## config.mk

```make
export PLATFORM = asap7
export DESIGN_NAME = vga_sync_decoder
export DESIGN_NICKNAME = d
export VERILOG_FILES = /design/src/rtl/vga_sync_decoder.sv
export SDC_FILE = /design/constraint.sdc
export NUM_CORES = 1
export LEC_CHECK = 0
export BUFFER_PORTS_ARGS = -buffer_cell BUFx3_ASAP7_75t_R
export CAP_MARGIN = 20
export CORE_MARGIN = 1
export CORE_UTILIZATION = 25
export CORNER = BC
export CTS_CLUSTER_DIAMETER = 15
export DETAILED_ROUTE_END_ITERATION = 6
export PLACE_DENSITY = 0.52
export SETUP_SLACK_MARGIN = 30.0
export SLEW_MARGIN = 15
export SYNTH_ARGS = -nofsm -noshare
export SYNTH_HDL_FRONTEND = slang
export SYNTH_SLANG_ARGS = --single-unit
```

## constraint.sdc

```tcl
# times in ps, capacitances in fF
create_clock -name clk -period 430 [get_ports clk]
set_clock_uncertainty 15 [all_clocks]
set_input_delay 43 -clock clk [delete_from_list [all_inputs] [get_ports clk]]
set_output_delay 43 -clock clk [all_outputs]
set_load 5 [all_outputs]
```

## src/rtl/vga_sync_decoder.sv

```systemverilog
// Receive-side VGA sync checker: recovers x/y position, data enable and
// frame start from hsync/vsync, validates timing and reports lock/errors.
module vga_sync_decoder #(
    parameter int H_VIS       = 640,
    parameter int H_FP        = 16,
    parameter int H_SYNC      = 96,
    parameter int H_TOTAL     = 800,
    parameter int V_VIS       = 480,
    parameter int V_FP        = 10,
    parameter int V_TOTAL     = 525,
    parameter bit SYNC_POL    = 1'b0,
    parameter int LOCK_FRAMES = 2,
    parameter int CW          = 10
) (
    input  logic          clk,
    input  logic          rst_n,
    input  logic          hsync,
    input  logic          vsync,
    output logic [CW-1:0] x_pos,
    output logic [CW-1:0] y_pos,
    output logic          de,
    output logic          frame_start,
    output logic          locked,
    output logic          timing_err,
    output logic [7:0]    err_count
);

    localparam int WW = CW + 1;
    localparam logic [CW-1:0] CMAX = '1;
    localparam logic [WW-1:0] WD_LIM = WW'(2 * H_TOTAL);

    typedef enum logic [1:0] {SEARCH, ACQUIRE, LOCKED} state_e;

    state_e        state_q, state_d;
    logic          hs_q, hs_q2, vs_q, vs_q2;
    logic          hs_rise, hs_fall, vs_rise;
    logic [CW-1:0] x_q, x_d, y_q, y_d;
    logic [CW-1:0] per_q, per_d, pw_q, pw_d, lines_q, lines_d;
    logic [CW-1:0] per_inc, lines_cnt;
    logic [WW-1:0] wd_q, wd_d;
    logic [3:0]    good_q, good_d;
    logic [7:0]    cnt_q, cnt_d;
    logic          armed_q, armed_d, bad_q, bad_d;
    logic          locked_q, locked_d, err_q, err_d;
    logic          line_fail, frame_fail, nosig;

    always_ff @(posedge clk or negedge rst_n) begin
        if (!rst_n) begin
            hs_q  <= ~SYNC_POL;
            hs_q2 <= ~SYNC_POL;
            vs_q  <= ~SYNC_POL;
            vs_q2 <= ~SYNC_POL;
        end else begin
            hs_q  <= hsync;
            hs_q2 <= hs_q;
            vs_q  <= vsync;
            vs_q2 <= vs_q;
        end
    end

    assign hs_rise = (hs_q == SYNC_POL) && (hs_q2 != SYNC_POL);
    assign hs_fall = (hs_q != SYNC_POL) && (hs_q2 == SYNC_POL);
    assign vs_rise = (vs_q == SYNC_POL) && (vs_q2 != SYNC_POL);

    // Measurement counters saturate so a missing edge can never alias to a good value
    always_comb begin
        per_inc = per_q;
        if (per_q != CMAX) per_inc = per_q + 1'b1;
        lines_cnt = lines_q;
        if (hs_rise && lines_q != CMAX) lines_cnt = lines_q + 1'b1;
        line_fail = hs_rise && armed_q &&
                    (per_q != CW'(H_TOTAL) || pw_q != CW'(H_SYNC));
        frame_fail = vs_rise &&
                     (lines_cnt != CW'(V_TOTAL) || bad_q || line_fail);
        nosig = !hs_rise && (wd_q == WD_LIM - 1'b1);
    end

    always_comb begin
        state_d = state_q;
        good_d  = good_q;
        err_d   = 1'b0;
        unique case (state_q)
            SEARCH: begin
                if (vs_rise) begin
                    state_d = ACQUIRE;
                    good_d  = '0;
                end
            end
            ACQUIRE: begin
                if (nosig) begin
                    state_d = SEARCH;
                end else if (line_fail || frame_fail) begin
                    good_d = '0;
                end else if (vs_rise) begin
                    good_d = good_q + 4'd1;
                    if (good_d >= 4'(LOCK_FRAMES)) state_d = LOCKED;
                end
            end
            LOCKED: begin
                if (nosig || line_fail || frame_fail) begin
                    err_d   = 1'b1;
                    state_d = SEARCH;
                end
            end
            default: state_d = SEARCH;
        endcase
    end

    always_comb begin
        x_d = (x_q == CW'(H_TOTAL - 1)) ? '0 : x_q + 1'b1;
        if (hs_rise) x_d = CW'(H_VIS + H_FP);
        y_d = y_q;
        if (vs_rise) begin
            y_d = CW'(V_VIS + V_FP);
        end else if (!hs_rise && x_q == CW'(H_TOTAL - 1)) begin
            y_d = (y_q == CW'(V_TOTAL - 1)) ? '0 : y_q + 1'b1;
        end
        per_d   = hs_rise ? CW'(1) : per_inc;
        pw_d    = hs_rise ? '0 : (hs_fall ? per_q : pw_q);
        lines_d = vs_rise ? '0 : lines_cnt;
        wd_d    = hs_rise ? '0 : ((wd_q == WD_LIM) ? wd_q : wd_q + 1'b1);
        armed_d = hs_rise | armed_q;
        if (state_d == SEARCH && state_q != SEARCH) armed_d = 1'b0;
        bad_d    = vs_rise ? 1'b0 : (bad_q | line_fail);
        locked_d = (state_q == LOCKED);
        cnt_d    = (err_d && cnt_q != 8'hFF) ? cnt_q + 8'd1 : cnt_q;
    end

    always_ff @(posedge clk or negedge rst_n) begin
        if (!rst_n) begin
            state_q  <= SEARCH;
            x_q      <= '0;
            y_q      <= '0;
            per_q    <= '0;
            pw_q     <= '0;
            lines_q  <= '0;
            wd_q     <= '0;
            good_q   <= '0;
            cnt_q    <= '0;
            armed_q  <= 1'b0;
            bad_q    <= 1'b0;
            locked_q <= 1'b0;
            err_q    <= 1'b0;
        end else begin
            state_q  <= state_d;
            x_q      <= x_d;
            y_q      <= y_d;
            per_q    <= per_d;
            pw_q     <= pw_d;
            lines_q  <= lines_d;
            wd_q     <= wd_d;
            good_q   <= good_d;
            cnt_q    <= cnt_d;
            armed_q  <= armed_d;
            bad_q    <= bad_d;
            locked_q <= locked_d;
            err_q    <= err_d;
        end
    end

    assign x_pos       = x_q;
    assign y_pos       = y_q;
    assign locked      = locked_q;
    assign timing_err  = err_q;
    assign err_count   = cnt_q;
    assign de          = locked_q && x_q < CW'(H_VIS) && y_q < CW'(V_VIS);
    assign frame_start = locked_q && x_q == '0 && y_q == '0;

endmodule
```

==> summary.md <==
| Metric | Value |
|---|---|
| Leakage power | `roughly 37 nW` |
| Die Ht | `17.9 um` |
| Delay-heaviest family, CP | `simple AND/OR/NAND/NOR gates` |
| Area leader, netlist | `DFFASRHQNx1` |
| R2R Setup Slk | `97 ps` |
| Highest-count cells in the layout ignoring fill and taps | `DFFASRHQNx1, TIEHIx1, INVx1` |
| Detailed Place HPWL | `about 840 um` |
| Slew @ Worst Pin | `approximately 120 ps` |
| Top FF cell, synth | `DFFASRHQNx1` |
| Critical path depth | `8` |
| Synth Instances | `approximately 410` |
| Die area | `321 sq um` |
| Crit path launch type | `flip-flop` |
| M4 routed WL | `approximately 80 um` |
| Setup crit end kind | `flip-flop` |
| DRT Pass-1 Iters | `4` |
| Num CTS Buffers | `9` |
| CTS sink cnt | `between 80 and 90` |
| Site row count | `58` |
| Placed Cells incl. Taps | `around 640` |
| Yosys warns | `1` |
| Vias/cell | `6.30` |
| Wire length per cell | `1.78 um` |
| Routed vias | `4,148` |
| Crit. Startpoint | `lines_q[5]` |
| Core area | `approximately 250 sq um` |
| CTS root buffer | `BUFx4` |
| Hold WC Path Type | `in2async` |
| Initial drt markers | `between 100 and 150` |
| Critical Path Sink | `good_q[3]` |
| Ratio of cells with drive above 1 in the final layout | `between 20% and 30%` |
| Crit path top cell by count | `AND5x1` |
| Worst r2r path cells | `8` |
| Max Fclk | `around 3000 MHz` |
| Pin count of the biggest net entering global routing | `45` |
| Clock Latency Late Sink | `approximately 48 ps` |
| Crit path DAT | `roughly 350 ps` |
| DRT Wirelength | `approximately 1200 um` |
| Initial core utilization | `~25%` |
| Final hold slack | `about 2.7 ps` |
| Post-layout util | `roughly 30%` |
| Slew headroom | `between 60 and 70%` |
| Layout Nets | `541` |
| All-Layer GR Usage | `under 10%` |
| Fin cells | `around 660` |
| Vias in the first global route | `4,008` |
| Top Ports | `36` |
| Largest stage delay, worst path | `between 50 and 60 ps` |
| M2 WL | `481 um` |
| Die extent in x | `17.9 um` |
| Critical Path Fanout Max | `16` |
| Clock Path Buffers | `2` |
| Area growth from synthesis to layout | `18.8%` |
| Final Cycle Share | `between 70 and 80%` |
| Cells taking the most area after synthesis | `DFFASRHQNx1, INVx1, XNOR2x2` |
| Sum of buffers and inverters on the critical path | `0` |
| Post-synth cell types | `41` |
| First-pass GRT wire length | `around 1900 um` |
| Post-CTS setup buffers | `0` |
| Ys async rst share | `100%` |
| Synth top area share | `between 40 and 50%` |
| Antenna cells | `0` |
| M3 WL post-DR | `between 500 and 600 um` |
| Slowest stage cell, crit path | `DFFASRHQNx1` |
| Synth Cell Area | `between 60 and 70 sq um` |
| Final GP Congestion | `0.546` |
| Pre-CTS WS | `around 100 ps` |
| Register bit count reported by yosys | `83` |
| Final setup vio count | `0` |
| DR DRC count | `0` |
| Crit-path cells | `OR4x1, OR5x1, XNOR2x2, AND5x1, AND5x1, OA21x2, AND4x2, AO221x1` |
| Final min period | `approximately 330 ps` |
| Clock transition at path regs | `slightly below 20 ps` |
| Sequential share of the synthesized area | `49.7%` |
| Final hold violation count | `0` |
| CP Data Required Time | `~450 ps` |
| Max cap viols | `0` |
| Slew Viols, Final | `0` |
| GRT overflow | `0` |
| I/O Buffers | `35` |
| Syn Area/Cell | `approximately 0.15 sq um` |
| RSZ-0062 raised after global routing | `no` |
| Status | `complete, no violations` |
| Setup CP Type | `reg2reg` |
| R2r endpoint | `good_q[3]` |
| Clock tree from TritonCTS | `built` |
| Post-route ant nets | `0` |
| Setup TNS | `0 ps` |
| FF-to-FF Start | `lines_q[5]` |
| Pwr dens | `just under 9000 nW/um^2` |
| Max VDD drop | `between 2 and 3 mV` |
| Final worst slack | `96.7 ps` |
| H-tree lvl count | `3` |
==> repair_timing <==
action,in CTS,in global routing
endpoints found under the hold margin,41,0
hold buffers,7,0
resized for setup,0,0
==> worst min-delay path by stage <==
stage                     startpoint            to  slack [ps]  depth (start not counted)
final                          rst_n  err_count[4]           3                          2
after floorplan                rst_n          hs_q           2                          0
after detailed placement     armed_q       armed_q          23                          1
after CTS                      rst_n  err_count[7]           5                          2
after global routing           rst_n       wd_q[9]           3                          2
after global placement       armed_q       armed_q          23                          1
==> cell type report <==
cell class / instances / area [sq um]
Clock buffer: 14 / 1.87
Clock inverter: 2 / 0.160
Fill cell: 1123 / 173
Inverter: 60 / 2.64
Multi-Input combinational cell: 255 / 28.1
Sequential cell: 83 / 31.5
Tap cell: 116 / 3.38
Tie cell: 83 / 3.63
Timing Repair Buffer: 45 / 4.07
==> cells in the mapped netlist (all sizes together), types with 10 or more instances <==
cell type	count
OAI22	10
INV	60
BUF	12
NOR2	10
NAND2	18
DFFASRHQN	83
AND3	23
AO21	21
AND2	19
OR4	17
OR3	28
OA211	10
XNOR2	19
AND4	20
OR2	12
OAI21	12
==> cells by family (layout without fill, tap and decap cells) <==
kind of cell              Yosys count  count (layout)  share of synthesized area [%]
AOI/OAI and AO/OA                  72              72                           13.7
xor gates and xnor gates           27              27                           6.97
buffers and inverters              72             121                           5.94
and+or+nand+nor                   156             156                           23.7
DFF                                83              83                           49.7
other                               1              83                         0.0690
==> metal layers <==
| layer | vias to the layer above | part of all wire, % | track usage [%] |
|---|---|---|---|
| M1 | 1577 | - | - |
| M2 | 2384 | 41 | 10.5 |
| M3 | 164 | 50 | 9.12 |
| M4 | 23 | 7.0 | 1.74 |
| M5 | 0 | 1.7 | 1.15 |
| M6 | 0 | 0 | 0 |
| M7 | - | 0 | 0 |
==> worst register-to-register path, stage by stage, from the launching register on <==
cell	delay [ps]
DFFASRHQNx1	57
OR4x1	41
OR5x1	37
XNOR2x2	24
AND5x1	30
AND5x1	30
OA21x2	36
AND4x2	35
AO221x1	15
==> through the flow <==
stage | area, sq um | total power (W)
after CTS | 75.3 | 0.000678
final | 75.3 | 0.000671
after global routing | 75.3 | 0.000697
after global placement | 72.4 | 0.000460
after detailed placement | 72.8 | 0.000464
after floorplan | 66.9 | 0.000433
==> power breakdown <==
| group | switching [W] | internal (W) | total [W] |
|---|---|---|---|
| Clock | 0.000100 | 0.000113 | 0.000213 |
| Combinational | 0.0000847 | 0.0000801 | 0.000165 |
| Sequential | 0.0000480 | 0.000246 | 0.000294 |
==> state kept, by name, indices dropped and copies added (netlist names) <==
| name | cells |
|---|---|
| hs_q | 1 |
| err_count | 8 |
| bad_q | 1 |
| x_pos | 10 |
| y_pos | 10 |
| locked | 1 |
| armed_q | 1 |
| state_q | 2 |
| good_q | 4 |
| vs_q2 | 1 |
| pw_q | 10 |
| wd_q | 11 |
| hs_q2 | 1 |
| timing_err | 1 |
| vs_q | 1 |
| per_q | 10 |
| lines_q | 10 |
Note: power is estimated with default switching activity, not from simulation.
